`config.mk`:
```
export PLATFORM = ihp-sg13g2
export DESIGN_NAME = load_store_unit
export DESIGN_NICKNAME = d
export VERILOG_FILES = /design/src/rtl/lsu_pkg.sv /design/src/rtl/load_extend.sv /design/src/rtl/load_store_unit.sv
export SDC_FILE = /design/constraint.sdc
export NUM_CORES = 1
export LEC_CHECK = 0
export BUFFER_PORTS_ARGS = -buffer_cell sg13g2_buf_2
export CORE_ASPECT_RATIO = 1.2
export CORE_MARGIN = 20
export CORE_UTILIZATION = 52
export CTS_CLUSTER_DIAMETER = 40
export DETAILED_ROUTE_END_ITERATION = 10
export GPL_ROUTABILITY_DRIVEN = 0
export PLACE_DENSITY = 0.85
export RECOVER_POWER = 50
export SLEW_MARGIN = 20
export SYNTH_ARGS = -nofsm -noshare
export SYNTH_HDL_FRONTEND = slang
export SYNTH_SLANG_ARGS = --single-unit
```
`constraint.sdc`:
```
create_clock -name clk -period 6.35 [get_ports clk]
set_input_delay 1.5875 -clock clk [delete_from_list [all_inputs] [get_ports clk]]
set_output_delay 1.5875 -clock clk [all_outputs]
set_load 0.01 [all_outputs]
```
`src/rtl/lsu_pkg.sv`:
```
// Shared encodings for the load/store unit and the data memory it drives.
// Access sizes double as the memory's data_type encoding.
package lsu_pkg;

    localparam int DATA_W = 32;

    localparam logic [1:0] SIZE_WORD = 2'd0;
    localparam logic [1:0] SIZE_HALF = 2'd1;
    localparam logic [1:0] SIZE_BYTE = 2'd2;

    typedef enum logic [1:0] {
        IDLE    = 2'd0,
        ISSUE   = 2'd1,
        CAPTURE = 2'd2,
        RESP    = 2'd3
    } lsu_state_t;

    // Misaligned half/word or the reserved size: the request never reaches memory.
    function automatic logic access_error(input logic [1:0] size, input logic [1:0] addr_lo);
        logic err;
        case (size)
            SIZE_WORD: err = (addr_lo != 2'd0);
            SIZE_HALF: err = addr_lo[0];
            SIZE_BYTE: err = 1'b0;
            default:   err = 1'b1;
        endcase
        return err;
    endfunction

endpackage

```
`src/rtl/load_extend.sv`:
```
// Extracts the addressed byte/half/word from little-endian memory data and
// sign- or zero-extends it to DATA_W bits.
module load_extend
    import lsu_pkg::*;
(
    input  logic [DATA_W-1:0] mem_data_out,
    input  logic [1:0]        size,
    input  logic              is_unsigned,
    output logic [DATA_W-1:0] data
);

    logic fill_byte_s;
    logic fill_half_s;

    assign fill_byte_s = ~is_unsigned & mem_data_out[7];
    assign fill_half_s = ~is_unsigned & mem_data_out[15];

    // Select the extension mode from the access size.
    always_comb begin
        data = mem_data_out;
        case (size)
            SIZE_BYTE: data = {{24{fill_byte_s}}, mem_data_out[7:0]};
            SIZE_HALF: data = {{16{fill_half_s}}, mem_data_out[15:0]};
            SIZE_WORD: data = mem_data_out;
            default:   data = mem_data_out;
        endcase
    end

endmodule

```
`src/rtl/load_store_unit.sv`:
```
// Data-memory initiator: one outstanding load/store at a time, with misaligned
// and reserved-size requests answered by an error response without a memory access.
module load_store_unit
    import lsu_pkg::*;
#(
    parameter int ADDR_W = 10
) (
    input  logic              clk,
    input  logic              rst,
    input  logic              req_valid,
    output logic              req_ready,
    input  logic              req_write,
    input  logic [1:0]        req_size,
    input  logic              req_unsigned,
    input  logic [ADDR_W-1:0] req_addr,
    input  logic [DATA_W-1:0] req_wdata,
    output logic              resp_valid,
    input  logic              resp_ready,
    output logic [DATA_W-1:0] resp_rdata,
    output logic              resp_err,
    output logic [ADDR_W-1:0] mem_addr,
    output logic [DATA_W-1:0] mem_write_data,
    output logic              mem_read,
    output logic              mem_write,
    output logic [1:0]        mem_data_type,
    input  logic [DATA_W-1:0] mem_data_out
);

    lsu_state_t        state_r;
    lsu_state_t        next_state_s;
    logic              write_r;
    logic [1:0]        size_r;
    logic              unsigned_r;
    logic [ADDR_W-1:0] addr_r;
    logic [DATA_W-1:0] wdata_r;
    logic [DATA_W-1:0] rdata_r;
    logic              err_r;
    logic              accept_s;
    logic              req_err_s;
    logic [DATA_W-1:0] load_data_s;

    assign accept_s  = req_valid & req_ready;
    assign req_err_s = access_error(req_size, req_addr[1:0]);

    load_extend u_load_extend (
        .mem_data_out (mem_data_out),
        .size         (size_r),
        .is_unsigned  (unsigned_r),
        .data         (load_data_s)
    );

    // Next-state logic; requests are only seen while idle.
    always_comb begin
        next_state_s = state_r;
        case (state_r)
            IDLE: begin
                if (req_valid) begin
                    next_state_s = req_err_s ? RESP : ISSUE;
                end else begin
                    next_state_s = IDLE;
                end
            end
            ISSUE:   next_state_s = write_r ? RESP : CAPTURE;
            CAPTURE: next_state_s = RESP;
            RESP: begin
                if (resp_ready) begin
                    next_state_s = IDLE;
                end else begin
                    next_state_s = RESP;
                end
            end
            default: next_state_s = IDLE;
        endcase
    end

    // State, request latch and response register.
    always_ff @(posedge clk or posedge rst) begin
        if (rst) begin
            state_r    <= IDLE;
            write_r    <= 1'b0;
            size_r     <= 2'd0;
            unsigned_r <= 1'b0;
            addr_r     <= '0;
            wdata_r    <= '0;
            rdata_r    <= '0;
            err_r      <= 1'b0;
        end else begin
            state_r <= next_state_s;
            if (accept_s) begin
                write_r    <= req_write;
                size_r     <= req_size;
                unsigned_r <= req_unsigned;
                addr_r     <= req_addr;
                wdata_r    <= req_wdata;
                err_r      <= req_err_s;
                rdata_r    <= '0;
            end else if (state_r == CAPTURE) begin
                rdata_r <= load_data_s;
            end
        end
    end

    // Strobes decode from the state register, so reset removes them immediately.
    assign req_ready      = (state_r == IDLE) & ~rst;
    assign resp_valid     = (state_r == RESP);
    assign resp_rdata     = rdata_r;
    assign resp_err       = err_r;
    assign mem_read       = (state_r == ISSUE) & ~write_r;
    assign mem_write      = (state_r == ISSUE) & write_r;
    assign mem_addr       = addr_r;
    assign mem_write_data = wdata_r;
    assign mem_data_type  = size_r;

endmodule

```
# Word-level counts from Yosys, hierarchy flattened
# Index checks and enable logic that the tools add are counted.
# word_totals
register_bits,81
in_bits,82
output_inout_bits,81
word_cells,37
# classes
eq_ne,7
n_mux,9
bitwise,9
n_reduce_logical,4
# ops
operator,n
2-to-1 mux 32 bit,2
one-hot mux 32 bit (2 select lines),1
"== test 2 bit, second input constant",4
one-hot mux 2 bit (4 select lines),1
bitwise AND 1 bit,6
"== test 2 x 1 -> 1 bit, second input constant",3
2-to-1 mux 2 bit,3
logical NOT 2 bit,2
nonzero test 2 bit,2
NOT 1 bit,3
one-hot mux 1 bit (3 select lines),1
2-to-1 mux 1 bit,1

# Depth between registers and ports, before layout
# Gate-level depths: netlist (run 1).
# logic_depth
depth_word,5
depth_mapped,7
mapped_depth_nobuf,4

# Modules after synthesis
# From an unflattened synthesis (run 1), not the netlist that was laid out.
# unflattened
hier_cells,353
hier_area_um2,6961.2
# by_module_without_submodules
module,instances,cells_each,area_per_inst_um2
load_store_unit,1,262,6058.2
load_extend,1,91,903.0

# Worst setup path before layout (run 1)
# Ideal clock, no wire load.
# synth_path
path_type,input port to output port
startpoint,in rst
endpoint,out req_ready
t_arrival_ns,1.738
required_ns,4.762
setup_slack_ns,3.025
cell_stages,1
path_buffers,0
path_cell_list,nor3_1
# synth_between
elab_chain_len,2
# synth_lines
element,line_no,text
from (decl),load_store_unit.sv:9,"input logic rst,"
NOT 1 bit,load_store_unit.sv:104,assign req_ready = (state_r == IDLE) & ~rst;
bitwise AND 1 bit,load_store_unit.sv:104,
to (decl),load_store_unit.sv:11,"output logic req_ready,"
# Every way passes these cells.

# Worst setup path in the final report (run 1)
# Ends and elaborated chain as after synthesis.

==> impl_results.html, run 1 <==
<table>
<tr><th>Metric</th><th>Value</th></tr>
<tr><th colspan="2">STA</th></tr>
<tr><td>Max-fanout violation count</td><td>1</td></tr>
<tr><td>Unrepaired setup endpoints after global routing</td><td>false</td></tr>
<tr><td>Setup TNS Final</td><td>0 ns</td></tr>
<tr><td>Headroom to the max-slew limit</td><td>between 80 and 90%</td></tr>
<tr><td>Tcrit/Tclk final</td><td>between 50% and 60%</td></tr>
<tr><td>Hold Fails Final Rpt</td><td>0</td></tr>
<tr><td>Worst Skew</td><td>between 0.004 and 0.005 ns</td></tr>
<tr><td>Max-slew violation count</td><td>0</td></tr>
<tr><td>Worst Max-Slew Pin Slew</td><td>between 0.3 and 0.4 ns</td></tr>
<tr><td>Slack of the critical path</td><td>~2.9 ns</td></tr>
<tr><td>Peak Freq</td><td>approximately 290 MHz</td></tr>
<tr><td>Count of final setup violators</td><td>0</td></tr>
<tr><td>Clock period minus worst slack</td><td>3.48 ns</td></tr>
<tr><th colspan="2">Drt</th></tr>
<tr><td>Initial detailed-routing violation count</td><td>roughly 130</td></tr>
<tr><td>Antenna Violating Nets Remaining</td><td>0</td></tr>
<tr><td>Number of DRC violations after detailed routing</td><td>0</td></tr>
<tr><td>Number of optimization iterations in the first detailed-route pass</td><td>4</td></tr>
<tr><td>Total vias in the final route</td><td>roughly 2600</td></tr>
<tr><td>Overall routed net length</td><td>13400 microns</td></tr>
<tr><td>Avg WL per Cell</td><td>between 20 and 30 microns</td></tr>
<tr><td>Detail-routed via count per cell</td><td>roughly 5.5</td></tr>
<tr><th colspan="2">Cells and area</th></tr>
<tr><td>Fin nets</td><td>between 500 and 600</td></tr>
<tr><td>Multi-input gate area</td><td>about 1800 sq um</td></tr>
<tr><td>Combined flip-flop and latch cell area</td><td>slightly below 4000 sq um</td></tr>
<tr><td>Utilization after layout</td><td>71.0%</td></tr>
<tr><td>Antenna Cells</td><td>0</td></tr>
<tr><td>Finished Layout Cells</td><td>468</td></tr>
<tr><td>Synth-to-layout area growth</td><td>31.2%</td></tr>
<tr><td>Fraction of final layout cells sized beyond drive strength 1</td><td>between 20% and 30%</td></tr>
<tr><td>Layout filler cell count</td><td>slightly above 500</td></tr>
<tr><th colspan="2">Synthesis</th></tr>
<tr><td>Post-synthesis average cell area</td><td>~23 sq um</td></tr>
<tr><td>YS warnings</td><td>1</td></tr>
<tr><td>Total of flip-flops plus latches after synthesis</td><td>roughly 80</td></tr>
<tr><td>Area share of the largest cell type after synthesis</td><td>about 66%</td></tr>
<tr><td>Share of the yosys chip area belonging to registers</td><td>around 66%</td></tr>
<tr><td>Post-Syn Area</td><td>between 6000 and 7000 sq um</td></tr>
<tr><td>Synth area leader</td><td>dfrbpq_1</td></tr>
<tr><td>Main area contributors after synthesis</td><td>dfrbpq_1 (66%), mux2_1 (14%), a22oi_1 (3.6%)</td></tr>
<tr><td>Number of cells produced by synthesis</td><td>257</td></tr>
<tr><td>Net count after synthesis</td><td>around 340</td></tr>
<tr><td>Number of distinct library cell variants in the gate-level netlist after synthesis</td><td>21</td></tr>
<tr><th colspan="2">CTS</th></tr>
<tr><td>Count of H-tree levels built during CTS</td><td>4</td></tr>
<tr><td>TritonCTS clock tree</td><td>built</td></tr>
<tr><td>Post-CTS resize count</td><td>0</td></tr>
<tr><td>Hold_buf cts</td><td>0</td></tr>
<tr><td>Total number of clock tree sinks</td><td>roughly 80</td></tr>
<tr><td>Number of post-CTS setup repair buffers</td><td>0</td></tr>
<tr><td>Num CTS Buffers</td><td>17</td></tr>
<tr><td>Root buffer cell</td><td>buf_4</td></tr>
<tr><td>Clock transition at the registers of the reported paths</td><td>0.03 ns</td></tr>
<tr><td>Longest Clk Path Bufs</td><td>2</td></tr>
<tr><td>Source-to-sink clock delay at the later pin of the worst-skew pair</td><td>approximately 0.33 ns</td></tr>
<tr><th colspan="2">Placement</th></tr>
<tr><td>Instance count after placement with tap cells included</td><td>around 440</td></tr>
<tr><td>Pre-CTS setup slack</td><td>2.88 ns</td></tr>
<tr><td>Input/output buffers</td><td>162</td></tr>
<tr><td>DPL Wire Length</td><td>around 11000 microns</td></tr>
<tr><th colspan="2">Floorplan</th></tr>
<tr><td>Starting Density</td><td>54.1%</td></tr>
<tr><td>Top-level I/O count</td><td>~160</td></tr>
<tr><td>Overall die width</td><td>between 100 and 150 microns</td></tr>
<tr><td>Total die area</td><td>approximately 22000 sq um</td></tr>
<tr><td>CORE AREA</td><td>around 11000 sq um</td></tr>
<tr><td>Site row count</td><td>30</td></tr>
<tr><td>DIE HEIGHT</td><td>between 150 and 200 microns</td></tr>
<tr><td>Taps Inserted</td><td>0</td></tr>
<tr><th colspan="2">Setup path</th></tr>
<tr><td>Crit Path Category</td><td>input pin to output pin</td></tr>
<tr><td>Arrival @ worst endpoint</td><td>1.90 ns</td></tr>
<tr><td>Cells along the critical path</td><td>buf_1 &gt; nor3_1 &gt; buf_2</td></tr>
<tr><td>Critical path launch point type</td><td>input pin</td></tr>
<tr><td>Crit-path slowest cell</td><td>nor3_1</td></tr>
<tr><td>Total buffers and inverters traversed by the critical path</td><td>2</td></tr>
<tr><td>Kind of cell adding the most delay to the critical path</td><td>buffers and inverters</td></tr>
<tr><td>Worst-path maximum fanout</td><td>3</td></tr>
<tr><td>Data required time of the critical path</td><td>between 4 and 5 ns</td></tr>
<tr><td>Critical Path End Type</td><td>output pin</td></tr>
<tr><td>Stage delay of the slowest cell on the critical path</td><td>roughly 0.12 ns</td></tr>
<tr><th colspan="2">Run status</th></tr>
<tr><td>Failing checks</td><td>fanout limit</td></tr>
<tr><td>Result of the run</td><td>complete, but fails checks</td></tr>
<tr><th colspan="2">Job</th></tr>
<tr><td>Max cap viols</td><td>0</td></tr>
<tr><th colspan="2">Global routing</th></tr>
<tr><td>Overflow after GRT</td><td>0</td></tr>
<tr><td>Global-route wire length before repair</td><td>19700 microns</td></tr>
<tr><td>Via count of the first global-routing pass</td><td>about 2700</td></tr>
<tr><td>Pin count of the biggest net entering global routing</td><td>17</td></tr>
<tr><td>Number of antenna violations at the first check in global routing</td><td>0</td></tr>
<tr><td>All-Layer GR Usage</td><td>8.46%</td></tr>
<tr><th colspan="2">Power and ir drop</th></tr>
<tr><td>Static leakage</td><td>258 nW</td></tr>
<tr><td>Highest ir drop seen on vdd</td><td>around 3000 uV</td></tr>
<tr><td>Cell Pwr Density</td><td>approximately 240 nW/um^2</td></tr>
<tr><th colspan="2">Worst hold path</th></tr>
<tr><td>Tightest Hold Check Type</td><td>flip-flop to flip-flop</td></tr>
</table>
[cell type report]
type                    instances  area share [%]
clock buffers                  17            4.97
clock inverters                15            1.03
inverters                      13           0.897
multi-input cells             145            22.2
flip-flops and latches         81            50.3
repair buffers                197            20.6
[where the power goes]
part	internal [mW]	switching, mW
clock	0.197	0.134
sequential	1.02	0.0819
combinational	0.234	0.256
total	1.45	0.472
[metal layers]
metal	part of all wire, %	wire length, microns	vias to the layer above	GRT usage, %
Metal5	0	0	-	0
Metal4	0.38	51	0	0
Metal3	39	5240	22	11.3
Metal2	61	8140	1170	24.5
Metal1	-	-	1379	-
[state kept, by name, summed over array words and instances (netlist names)]
name            flops
resp_rdata         32
write_r             1
mem_addr           10
unsigned_r          1
mem_data_type       2
state_r             2
resp_err            1
mem_write_data     32
[synthesized netlist by cell type]
library cell	count
nor2_1	3
or3_1	1
buf_8	2
o21ai_1	18
a22oi_1	20
nand3_1	16
inv_1	13
a21oi_1	8
buf_4	7
buf_1	6
nand2_1	19
buf_2	3
nor3_1	3
nor3_2	2
nand2b_1	2
nand2b_2	1
dfrbpq_1	81
nor2b_1	3
or2_1	1
mux2_1	46
and2_1	2
[worst reg2reg max path, stage by stage (launching register included)]
cell      delay, ns
dfrbpq_1       0.23
buf_1          0.14
nor2_1         0.08
nand2_1        0.17
buf_1          0.24
buf_1          0.21
buf_1          0.22
buf_1          0.25
mux2_1         0.21
[cell usage in the layout (no fill, tap or decap), drive strengths merged]
cell,n
dfrbpq,81
buf,214
nor2,3
and2,2
o21ai,18
nand2,19
nand2b,3
inv,28
or2,1
nand3,16
or3,1
nor2b,3
nor3,5
mux2,46
a21oi,8
a22oi,20
[kinds of logic after synthesis]
family	count (synthesis)	share of synthesized area, %
AOI/OAI and AO/OA	46	7.53
and+or+nand+nor	53	7.73
muxes	46	13.9
buffers and inverters	31	4.83
DFF	81	66.0
[worst paths after layout]
check	startpoint	endpoint	cells past startpoint	slack (ns)
worst max-delay path	rst	req_ready	3	2.87
worst min-delay path	resp_rdata[0]$_DFFE_PP0P_	resp_rdata[0]$_DFFE_PP0P_	2	0.28
min in group asynchronous	rst	write_r$_DFFE_PP0P_	2	1.60
worst min register to register	resp_rdata[0]$_DFFE_PP0P_	resp_rdata[0]$_DFFE_PP0P_	2	0.28
worst max register to register	state_r[1]$_DFF_PP0_	mem_write_data[11]$_DFFE_PP0P_	8	4.49
max in group asynchronous	rst	resp_rdata[22]$_DFFE_PP0P_	6	3.89
[through the flow]
step	power, mW	instance area, sq um	hold slack (ns)
after floorplan	1.38	6010	0.292
final	1.93	7890	0.285
after CTS	1.98	7990	0.291
after detailed placement	1.64	7520	0.281
after global placement	1.62	7520	0.276
after global routing	2.02	7890	0.300
Note: power is estimated with default switching activity, not from simulation.
==> inputs of run 2 (changes only) <==
- ABC_AREA: default -> 1
- CORE_UTILIZATION: 52 -> 44
- PLACE_DENSITY: 0.85 -> 0.74
- clock period: 6.35 -> 3.08 ns (I/O delays scaled with it)
==> run 2 against run 1 <==
Sequential share of layout area shrank 3.5 points. Sequential power increased by 100%. Die area rose by 20%. The run still ends with fanout limit unresolved. Core utilization decreased by 11 points. Hold slack better by 0.0029 ns. Count of clock-buffer cells in the layout did not move. Wire length is 8.8% higher. Clock skew about the same. Synthesized area up 7.9%. Power up 110%. Combinational power rose by 120%. Clock power up 110%.
==> impl_results.html, run 2 <==
<table>
<tr><th>Metric</th><th>Value</th></tr>
<tr><th colspan="2">Setup path</th></tr>
<tr><td>Cells along the critical path</td><td>buf_1 &gt; nor3_1 &gt; buf_2</td></tr>
<tr><td>Data required time of the critical path</td><td>2.31 ns (-2.45 ns)</td></tr>
<tr><td>Kind of cell adding the most delay to the critical path</td><td>buffers and inverters</td></tr>
<tr><td>Stage delay of the slowest cell on the critical path</td><td>0.11 ns (about the same)</td></tr>
<tr><td>Total buffers and inverters traversed by the critical path</td><td>2 (unchanged)</td></tr>
<tr><td>Arrival @ worst endpoint</td><td>1.04 ns (-0.86 ns)</td></tr>
<tr><td>Worst R2R Setup Slack</td><td>1.67 ns (-2.82 ns)</td></tr>
<tr><td>Crit-path slowest cell</td><td>buf_2</td></tr>
<tr><td>Crit Path Category</td><td>input pin to output pin</td></tr>
<tr><td>Worst-path maximum fanout</td><td>2 (-1)</td></tr>
<tr><td>Critical Path End Type</td><td>output pin</td></tr>
<tr><td>Critical path launch point type</td><td>input pin</td></tr>
<tr><th colspan="2">Placement</th></tr>
<tr><td>Input/output buffers</td><td>162 (unchanged)</td></tr>
<tr><td>DPL Wire Length</td><td>12200 microns (+9.2%)</td></tr>
<tr><td>Instance count after placement with tap cells included</td><td>597 (+37%)</td></tr>
<tr><td>Pre-CTS setup slack</td><td>1.04 ns (-1.84 ns)</td></tr>
<tr><th colspan="2">Floorplan</th></tr>
<tr><td>Total die area</td><td>26100 sq um (+20%)</td></tr>
<tr><td>DIE HEIGHT</td><td>173 microns (+9.6%)</td></tr>
<tr><td>Site row count</td><td>34 (+13%)</td></tr>
<tr><td>Taps Inserted</td><td>0 (unchanged)</td></tr>
<tr><td>CORE AREA</td><td>14200 sq um (+28%)</td></tr>
<tr><td>Overall die width</td><td>151 microns (+9.2%)</td></tr>
<tr><td>Top-level I/O count</td><td>163 (unchanged)</td></tr>
<tr><td>Starting Density</td><td>45.7% (-8.4 points)</td></tr>
<tr><th colspan="2">STA</th></tr>
<tr><td>Setup TNS Final</td><td>0 ns (unchanged)</td></tr>
<tr><td>Tcrit/Tclk final</td><td>slightly below 60%</td></tr>
<tr><td>Max-slew violation count</td><td>0 (unchanged)</td></tr>
<tr><td>Worst Skew</td><td>0.00483 ns (+0.000426 ns)</td></tr>
<tr><td>Headroom to the max-slew limit</td><td>85.4% (-2.5 points)</td></tr>
<tr><td>Unrepaired setup endpoints after global routing</td><td>false</td></tr>
<tr><td>Worst Max-Slew Pin Slew</td><td>0.366 ns (+0.0627 ns)</td></tr>
<tr><td>Hold Fails Final Rpt</td><td>0 (unchanged)</td></tr>
<tr><td>Clock period minus worst slack</td><td>1.81 ns</td></tr>
<tr><td>Max-fanout violation count</td><td>1 (unchanged)</td></tr>
<tr><td>Peak Freq</td><td>approximately 550 MHz</td></tr>
<tr><td>Slack of the critical path</td><td>1.27 ns (-1.60 ns)</td></tr>
<tr><td>Count of final setup violators</td><td>0 (unchanged)</td></tr>
<tr><td>WHS</td><td>0.288 ns (+0.00287 ns)</td></tr>
<tr><th colspan="2">CTS</th></tr>
<tr><td>Total number of clock tree sinks</td><td>81 (unchanged)</td></tr>
<tr><td>Root buffer cell</td><td>buf_4</td></tr>
<tr><td>Count of H-tree levels built during CTS</td><td>4 (unchanged)</td></tr>
<tr><td>Num CTS Buffers</td><td>17 (unchanged)</td></tr>
<tr><td>Clock transition at the registers of the reported paths</td><td>0.03 ns (about the same)</td></tr>
<tr><td>Post-CTS resize count</td><td>0 (unchanged)</td></tr>
<tr><td>Longest Clk Path Bufs</td><td>2 (unchanged)</td></tr>
<tr><td>Hold_buf cts</td><td>0 (unchanged)</td></tr>
<tr><td>Source-to-sink clock delay at the later pin of the worst-skew pair</td><td>0.33 ns (about the same)</td></tr>
<tr><td>Number of post-CTS setup repair buffers</td><td>0 (unchanged)</td></tr>
<tr><td>TritonCTS clock tree</td><td>built</td></tr>
<tr><th colspan="2">Run status</th></tr>
<tr><td>Failing checks</td><td>fanout limit</td></tr>
<tr><td>Result of the run</td><td>complete, but fails checks</td></tr>
<tr><th colspan="2">Synthesis</th></tr>
<tr><td>Total of flip-flops plus latches after synthesis</td><td>81 (unchanged)</td></tr>
<tr><td>Main area contributors after synthesis</td><td>dfrbpq_1 (61%), nand2_1 (16%), o21ai_1 (9.8%)</td></tr>
<tr><td>Synth area leader</td><td>dfrbpq_1</td></tr>
<tr><td>YS warnings</td><td>1 (unchanged)</td></tr>
<tr><td>Post-Syn Area</td><td>6480 sq um (+7.9%)</td></tr>
<tr><td>Share of the yosys chip area belonging to registers</td><td>61.2% (-4.8 points)</td></tr>
<tr><td>Leading cell types by count after synthesis</td><td>nand2_1 (142), dfrbpq_1 (81), o21ai_1 (70), inv_1 (69)</td></tr>
<tr><td>Net count after synthesis</td><td>492 (+45%)</td></tr>
<tr><td>Number of cells produced by synthesis</td><td>410 (+60%)</td></tr>
<tr><td>Most frequently used cell type in the post-synthesis netlist</td><td>nand2_1</td></tr>
<tr><td>Synth Flop Type</td><td>dfrbpq_1</td></tr>
<tr><td>Number of distinct library cell variants in the gate-level netlist after synthesis</td><td>18 (-14%)</td></tr>
<tr><td>Post-synthesis average cell area</td><td>15.8 sq um (-32%)</td></tr>
<tr><td>Area share of the largest cell type after synthesis</td><td>61.2% (-4.8 points)</td></tr>
<tr><th colspan="2">Global routing</th></tr>
<tr><td>Pin count of the biggest net entering global routing</td><td>17 (unchanged)</td></tr>
<tr><td>Number of antenna violations at the first check in global routing</td><td>0 (unchanged)</td></tr>
<tr><td>All-Layer GR Usage</td><td>7.60% (-0.85 points)</td></tr>
<tr><td>Global-route wire length before repair</td><td>22000 microns (+12%)</td></tr>
<tr><td>Overflow after GRT</td><td>0 (unchanged)</td></tr>
<tr><td>Via count of the first global-routing pass</td><td>3402 (+24%)</td></tr>
<tr><th colspan="2">Cells and area</th></tr>
<tr><td>Fraction of final layout cells sized beyond drive strength 1</td><td>24.3% (-2.8 points)</td></tr>
<tr><td>Synth-to-layout area growth</td><td>30.8%</td></tr>
<tr><td>Multi-input gate area</td><td>1940 sq um (+10%)</td></tr>
<tr><td>Commonest non-fill, non-tap cell in the layout</td><td>nand2_1</td></tr>
<tr><td>Layout filler cell count</td><td>771 (+52%)</td></tr>
<tr><td>Antenna Cells</td><td>0 (unchanged)</td></tr>
<tr><td>Combined flip-flop and latch cell area</td><td>3970 sq um (unchanged)</td></tr>
<tr><td>Finished Layout Cells</td><td>629 (+34%)</td></tr>
<tr><td>Utilization after layout</td><td>59.8% (-11 points)</td></tr>
<tr><td>Leading cell types in the layout, fill and taps excluded</td><td>nand2_1 (142), buf_2 (133), inv_1 (84)</td></tr>
<tr><td>Fin nets</td><td>698 (+30%)</td></tr>
<tr><th colspan="2">Drt</th></tr>
<tr><td>Initial detailed-routing violation count</td><td>114 (-13%)</td></tr>
<tr><td>Overall routed net length</td><td>14600 microns (+8.8%)</td></tr>
<tr><td>Avg WL per Cell</td><td>23.2 microns (-19%)</td></tr>
<tr><td>Detail-routed via count per cell</td><td>5.09 (-7.4%)</td></tr>
<tr><td>Number of DRC violations after detailed routing</td><td>0 (unchanged)</td></tr>
<tr><td>Total vias in the final route</td><td>3201 (+25%)</td></tr>
<tr><td>Antenna Violating Nets Remaining</td><td>0 (unchanged)</td></tr>
<tr><td>Number of optimization iterations in the first detailed-route pass</td><td>4 (unchanged)</td></tr>
<tr><th colspan="2">Power and ir drop</th></tr>
<tr><td>Highest ir drop seen on vdd</td><td>6270 uV (+110%)</td></tr>
<tr><td>Net switching power of the design</td><td>1.08 mW (+130%)</td></tr>
<tr><td>Fraction of power consumed by combinational cells</td><td>27.2% (+1.8 points)</td></tr>
<tr><td>Switching power as a share of total power</td><td>27.2% (+2.7 points)</td></tr>
<tr><td>Proportion of power drawn by the clock network</td><td>17.3% (about the same)</td></tr>
<tr><td>Internal portion of total power</td><td>2.90 mW (+99%)</td></tr>
<tr><td>Fraction of power consumed by sequential logic</td><td>55.5% (-1.9 points)</td></tr>
<tr><td>Cell Pwr Density</td><td>469 nW/um^2 (+92%)</td></tr>
<tr><td>Static leakage</td><td>408 nW (+58%)</td></tr>
<tr><th colspan="2">Job</th></tr>
<tr><td>Max cap viols</td><td>0 (unchanged)</td></tr>
<tr><th colspan="2">Worst hold path</th></tr>
<tr><td>Tightest Hold Check Type</td><td>flip-flop to flip-flop</td></tr>
</table>
-- run 2: kinds of logic after synthesis --
family	Yosys count	share of synthesized area, %
xor+xnor	1	0.224
flops	81	61.2
compound gates	75	10.6
simple gates	166	19.3
buf+inv	87	8.67
-- run 2: path summary, 6_finish.rpt --
check / startpoint / endpoint / depth (start not counted)
max: rst / req_ready / 3
min: mem_addr[9]$_DFFE_PP0P_ / mem_addr[9]$_DFFE_PP0P_ / 2
max reg2reg: state_r[0]$_DFF_PP0_ / mem_write_data[22]$_DFFE_PP0P_ / 7
min reg2reg: mem_addr[9]$_DFFE_PP0P_ / mem_addr[9]$_DFFE_PP0P_ / 2
max in group asynchronous: rst / mem_write_data[11]$_DFFE_PP0P_ / 6
min in group asynchronous: rst / resp_rdata[25]$_DFFE_PP0P_ / 2
-- run 2: power groups by stage --
| stage | logic (mW) | registers [mW] | clock network (mW) |
|---|---|---|---|
| 6_report | 1.08 | 2.21 | 0.688 |
| 5_1_grt | 1.23 | 2.25 | 0.746 |
| 4_1_cts | 1.13 | 2.22 | 0.701 |
| 3_5_place_dp | 1.13 | 2.23 | 0 |
| 3_3_place_gp | 1.10 | 2.23 | 0 |
| 2_1_floorplan | 0.515 | 2.28 | 0 |
-- run 2: area by class of cell --
class / instances / area share (%)
Clock buffer: 17 / 4.62
Timing Repair Buffer: 205 / 20.4
Inverter: 69 / 4.43
Multi-Input combinational cell: 242 / 22.8
Sequential cell: 81 / 46.8
Clock inverter: 15 / 0.963
-- run 2: per-layer routing --
metal	wire length, microns	GRT usage, %
Metal5	3	0
Metal4	180	0
Metal3	7310	13.5
Metal2	7110	17.2
-- run 2: tightest hold or removal path: cells and delay by family (launching register included) --
| family | cells | cell delay, ns |
|---|---|---|
| AOI/OAI and AO/OA | 1 | 0.04 |
| DFF | 1 | 0.18 |
| and+or+nand+nor | 1 | 0.04 |
-- run 2: metrics by stage --
| step | cell area, sq um | total power, mW |
|---|---|---|
| after CTS | 8550 | 4.05 |
| final | 8480 | 3.98 |
| after global placement | 8080 | 3.32 |
| after floorplan | 6480 | 2.80 |
| after detailed placement | 8080 | 3.36 |
| after global routing | 8480 | 4.22 |
==> inputs of run 3 (changes only) <==
- CORE_UTILIZATION: 44 -> 49
- PLACE_DENSITY: 0.74 -> 0.79
- clock period: 3.08 -> 1.7 ns (I/O delays scaled with it)
==> run 3 against run 2 <==
The flow still finishes with violations (fanout limit). Cell area up 0.26%. Global-route usage increased by 0.72 points. Hold slack worse by 0.022 ns. Via count shrank 0.47%. Non-clock buffer count rose by 2. Setup slack worse by 0.90 ns. Power increased by 81%. Core utilization up 7.4 points.
==> impl_results.html, run 3 (synthesis gave the netlist of run 2 again) <==
<table>
<tr><th>Metric</th><th>Value</th></tr>
<tr><th colspan="2">Drt</th></tr>
<tr><td>Number of DRC violations after detailed routing</td><td>0 (unchanged)</td></tr>
<tr><td>Initial detailed-routing violation count</td><td>131 (+15%)</td></tr>
<tr><td>Overall routed net length</td><td>14500 microns (-0.73%)</td></tr>
<tr><td>Antenna Violating Nets Remaining</td><td>0 (unchanged)</td></tr>
<tr><td>Total vias in the final route</td><td>3186 (-0.47%)</td></tr>
<tr><td>Number of optimization iterations in the first detailed-route pass</td><td>4 (unchanged)</td></tr>
<tr><td>Detail-routed via count per cell</td><td>5.05 (-0.78%)</td></tr>
<tr><td>Avg WL per Cell</td><td>23.0 microns (-1.0%)</td></tr>
<tr><th colspan="2">Power and ir drop</th></tr>
<tr><td>Static leakage</td><td>307 nW (-25%)</td></tr>
<tr><td>Cell Pwr Density</td><td>847 nW/um^2 (+80%)</td></tr>
<tr><td>Highest ir drop seen on vdd</td><td>9670 uV (+54%)</td></tr>
<tr><td>Post-layout power</td><td>7.21 mW (+81%)</td></tr>
<tr><th colspan="2">Floorplan</th></tr>
<tr><td>Overall die width</td><td>145 microns (-3.8%)</td></tr>
<tr><td>Top-level I/O count</td><td>163 (unchanged)</td></tr>
<tr><td>CORE AREA</td><td>12700 sq um (-11%)</td></tr>
<tr><td>Taps Inserted</td><td>0 (unchanged)</td></tr>
<tr><td>Total die area</td><td>24100 sq um (-7.7%)</td></tr>
<tr><td>DIE HEIGHT</td><td>166 microns (-4.0%)</td></tr>
<tr><td>Starting Density</td><td>51.2% (+5.5 points)</td></tr>
<tr><td>Site row count</td><td>32 (-5.9%)</td></tr>
<tr><th colspan="2">CTS</th></tr>
<tr><td>Total number of clock tree sinks</td><td>81 (unchanged)</td></tr>
<tr><td>Source-to-sink clock delay at the later pin of the worst-skew pair</td><td>0.33 ns (about the same)</td></tr>
<tr><td>Num CTS Buffers</td><td>17 (unchanged)</td></tr>
<tr><td>Longest Clk Path Bufs</td><td>2 (unchanged)</td></tr>
<tr><td>Root buffer cell</td><td>buf_4</td></tr>
<tr><td>Number of post-CTS setup repair buffers</td><td>0 (unchanged)</td></tr>
<tr><td>Clock transition at the registers of the reported paths</td><td>0.03 ns (about the same)</td></tr>
<tr><td>Post-CTS resize count</td><td>0 (unchanged)</td></tr>
<tr><td>Count of H-tree levels built during CTS</td><td>4 (unchanged)</td></tr>
<tr><td>TritonCTS clock tree</td><td>built</td></tr>
<tr><td>Hold_buf cts</td><td>0 (unchanged)</td></tr>
<tr><th colspan="2">Global routing</th></tr>
<tr><td>Via count of the first global-routing pass</td><td>3342 (-1.8%)</td></tr>
<tr><td>Global-route wire length before repair</td><td>22400 microns (+1.5%)</td></tr>
<tr><td>Pin count of the biggest net entering global routing</td><td>17 (unchanged)</td></tr>
<tr><td>Number of antenna violations at the first check in global routing</td><td>0 (unchanged)</td></tr>
<tr><td>All-Layer GR Usage</td><td>8.33% (+0.72 points)</td></tr>
<tr><td>Overflow after GRT</td><td>0 (unchanged)</td></tr>
<tr><th colspan="2">STA</th></tr>
<tr><td>Max-slew violation count</td><td>0 (unchanged)</td></tr>
<tr><td>Peak Freq</td><td>753 MHz</td></tr>
<tr><td>Worst Skew</td><td>0.00378 ns (-0.00105 ns)</td></tr>
<tr><td>Unrepaired setup endpoints after global routing</td><td>false</td></tr>
<tr><td>Worst Max-Slew Pin Slew</td><td>0.324 ns (-0.0420 ns)</td></tr>
<tr><td>Headroom to the max-slew limit</td><td>87.1% (+1.7 points)</td></tr>
<tr><td>Clock period minus worst slack</td><td>approximately 1.3 ns</td></tr>
<tr><td>Count of final setup violators</td><td>0 (unchanged)</td></tr>
<tr><td>Tcrit/Tclk final</td><td>roughly 78%</td></tr>
<tr><td>Hold Fails Final Rpt</td><td>0 (unchanged)</td></tr>
<tr><td>Setup TNS Final</td><td>0 ns (unchanged)</td></tr>
<tr><td>Max-fanout violation count</td><td>1 (unchanged)</td></tr>
<tr><th colspan="2">Setup path</th></tr>
<tr><td>Data required time of the critical path</td><td>1.89 ns (-0.42 ns)</td></tr>
<tr><td>Arrival @ worst endpoint</td><td>1.52 ns (+0.48 ns)</td></tr>
<tr><td>Crit Path Category</td><td>flip-flop to flip-flop</td></tr>
<tr><td>Reg2reg path depth</td><td>5 (-2)</td></tr>
<tr><td>Capture instance of the worst register-to-register path</td><td>mem_addr[4]$_DFFE_PP0P_</td></tr>
<tr><td>Critical path launch point type</td><td>flip-flop</td></tr>
<tr><td>Worst r2r src</td><td>state_r[0]$_DFF_PP0_</td></tr>
<tr><td>Crit path capture</td><td>mem_addr[4]$_DFFE_PP0P_</td></tr>
<tr><td>Worst-path maximum fanout</td><td>8 (+6)</td></tr>
<tr><td>Worst R2R Setup Slack</td><td>0.37 ns (-1.30 ns)</td></tr>
<tr><td>Critical Path End Type</td><td>flip-flop</td></tr>
<tr><td>Crit path launch</td><td>state_r[0]$_DFF_PP0_</td></tr>
<tr><th colspan="2">Cells and area</th></tr>
<tr><td>Fraction of final layout cells sized beyond drive strength 1</td><td>24.7% (+0.40 points)</td></tr>
<tr><td>Synth-to-layout area growth</td><td>31.1%</td></tr>
<tr><td>Leading cell types in the layout, fill and taps excluded</td><td>nand2_1 (143), buf_2 (136), inv_1 (84)</td></tr>
<tr><td>Utilization after layout</td><td>67.2% (+7.4 points)</td></tr>
<tr><td>Finished Layout Cells</td><td>631 (+0.32%)</td></tr>
<tr><td>Final cell area excluding filler cells</td><td>8500 sq um (+0.26%)</td></tr>
<tr><td>Commonest non-fill, non-tap cell in the layout</td><td>nand2_1</td></tr>
<tr><td>Antenna Cells</td><td>0 (unchanged)</td></tr>
<tr><td>Layout filler cell count</td><td>663 (-14%)</td></tr>
<tr><td>Fin nets</td><td>700 (+0.29%)</td></tr>
<tr><th colspan="2">Run status</th></tr>
<tr><td>Failing checks</td><td>fanout limit</td></tr>
<tr><td>Result of the run</td><td>complete, but fails checks</td></tr>
<tr><th colspan="2">Placement</th></tr>
<tr><td>DPL Wire Length</td><td>12000 microns (-1.6%)</td></tr>
<tr><td>Input/output buffers</td><td>162 (unchanged)</td></tr>
<tr><td>Placed inst area</td><td>8100 sq um (+0.22%)</td></tr>
<tr><td>Instance count after placement with tap cells included</td><td>599 (+0.34%)</td></tr>
<tr><th colspan="2">Job</th></tr>
<tr><td>Max cap viols</td><td>0 (unchanged)</td></tr>
<tr><th colspan="2">Worst hold path</th></tr>
<tr><td>Tightest Hold Check Type</td><td>input pin to flip-flop</td></tr>
</table>
## run 3: changes by cell type in the layout (fill, tap and decap cells not counted)
cell	before	now
nand2_1	142	143
buf_1	72	71
nand2_2	1	0
buf_2	133	136
nand2b_1	1	0
nand2b_2	0	1
## run 3: worst min-delay path by stage
stage / startpoint / end / slack (ns) / depth (start not counted)
floorplan: write_r$_DFFE_PP0P_ / write_r$_DFFE_PP0P_ / 0.28 / 2
global placement: mem_write_data[7]$_DFFE_PP0P_ / mem_write_data[7]$_DFFE_PP0P_ / 0.28 / 2
detailed placement: mem_write_data[3]$_DFFE_PP0P_ / mem_write_data[3]$_DFFE_PP0P_ / 0.28 / 2
CTS: mem_data_out[0] / resp_rdata[0]$_DFFE_PP0P_ / 0.25 / 3
global route: mem_data_out[0] / resp_rdata[0]$_DFFE_PP0P_ / 0.23 / 3
finish: mem_data_out[6] / resp_rdata[6]$_DFFE_PP0P_ / 0.27 / 3
## run 3: final cells by class
type	instances	area, sq um	area share, %
Sequential cell	81	3970	46.7
Multi-Input combinational cell	242	1940	22.8
Timing Repair Buffer	207	1750	20.6
Clock buffer	17	392	4.61
Inverter	69	376	4.42
Clock inverter	15	81.6	0.960
## run 3: stage by stage
step,hold slack (ns),setup slack [ns]
after global placement,0.278,0.365
after CTS,0.251,0.374
final,0.266,0.372
after global routing,0.232,0.214
after floorplan,0.279,0.0419
after detailed placement,0.280,0.282
## run 3: report_power, final
group	internal, mW	switching, mW
Sequential	3.72	0.287
Clock	0.735	0.498
Combinational	0.809	1.16
Total	5.26	1.94
## run 3: per-layer routing
metal | vias up | GRT usage, % | routed length (microns)
Metal1 | 1750 | - | -
Metal3 | 33 | 14.3 | 7040
Metal5 | - | 0 | 0
Metal4 | 0 | 0 | 174
Metal2 | 1403 | 19.5 | 7290
## run 3: worst max-delay path, cell delays in order, from the launching register on
cell and delay, ns:
dfrbpq_1 0.23, nor3_1 0.23, nand2_1 0.26, buf_1 0.19, buf_1 0.16, o21ai_1 0.12
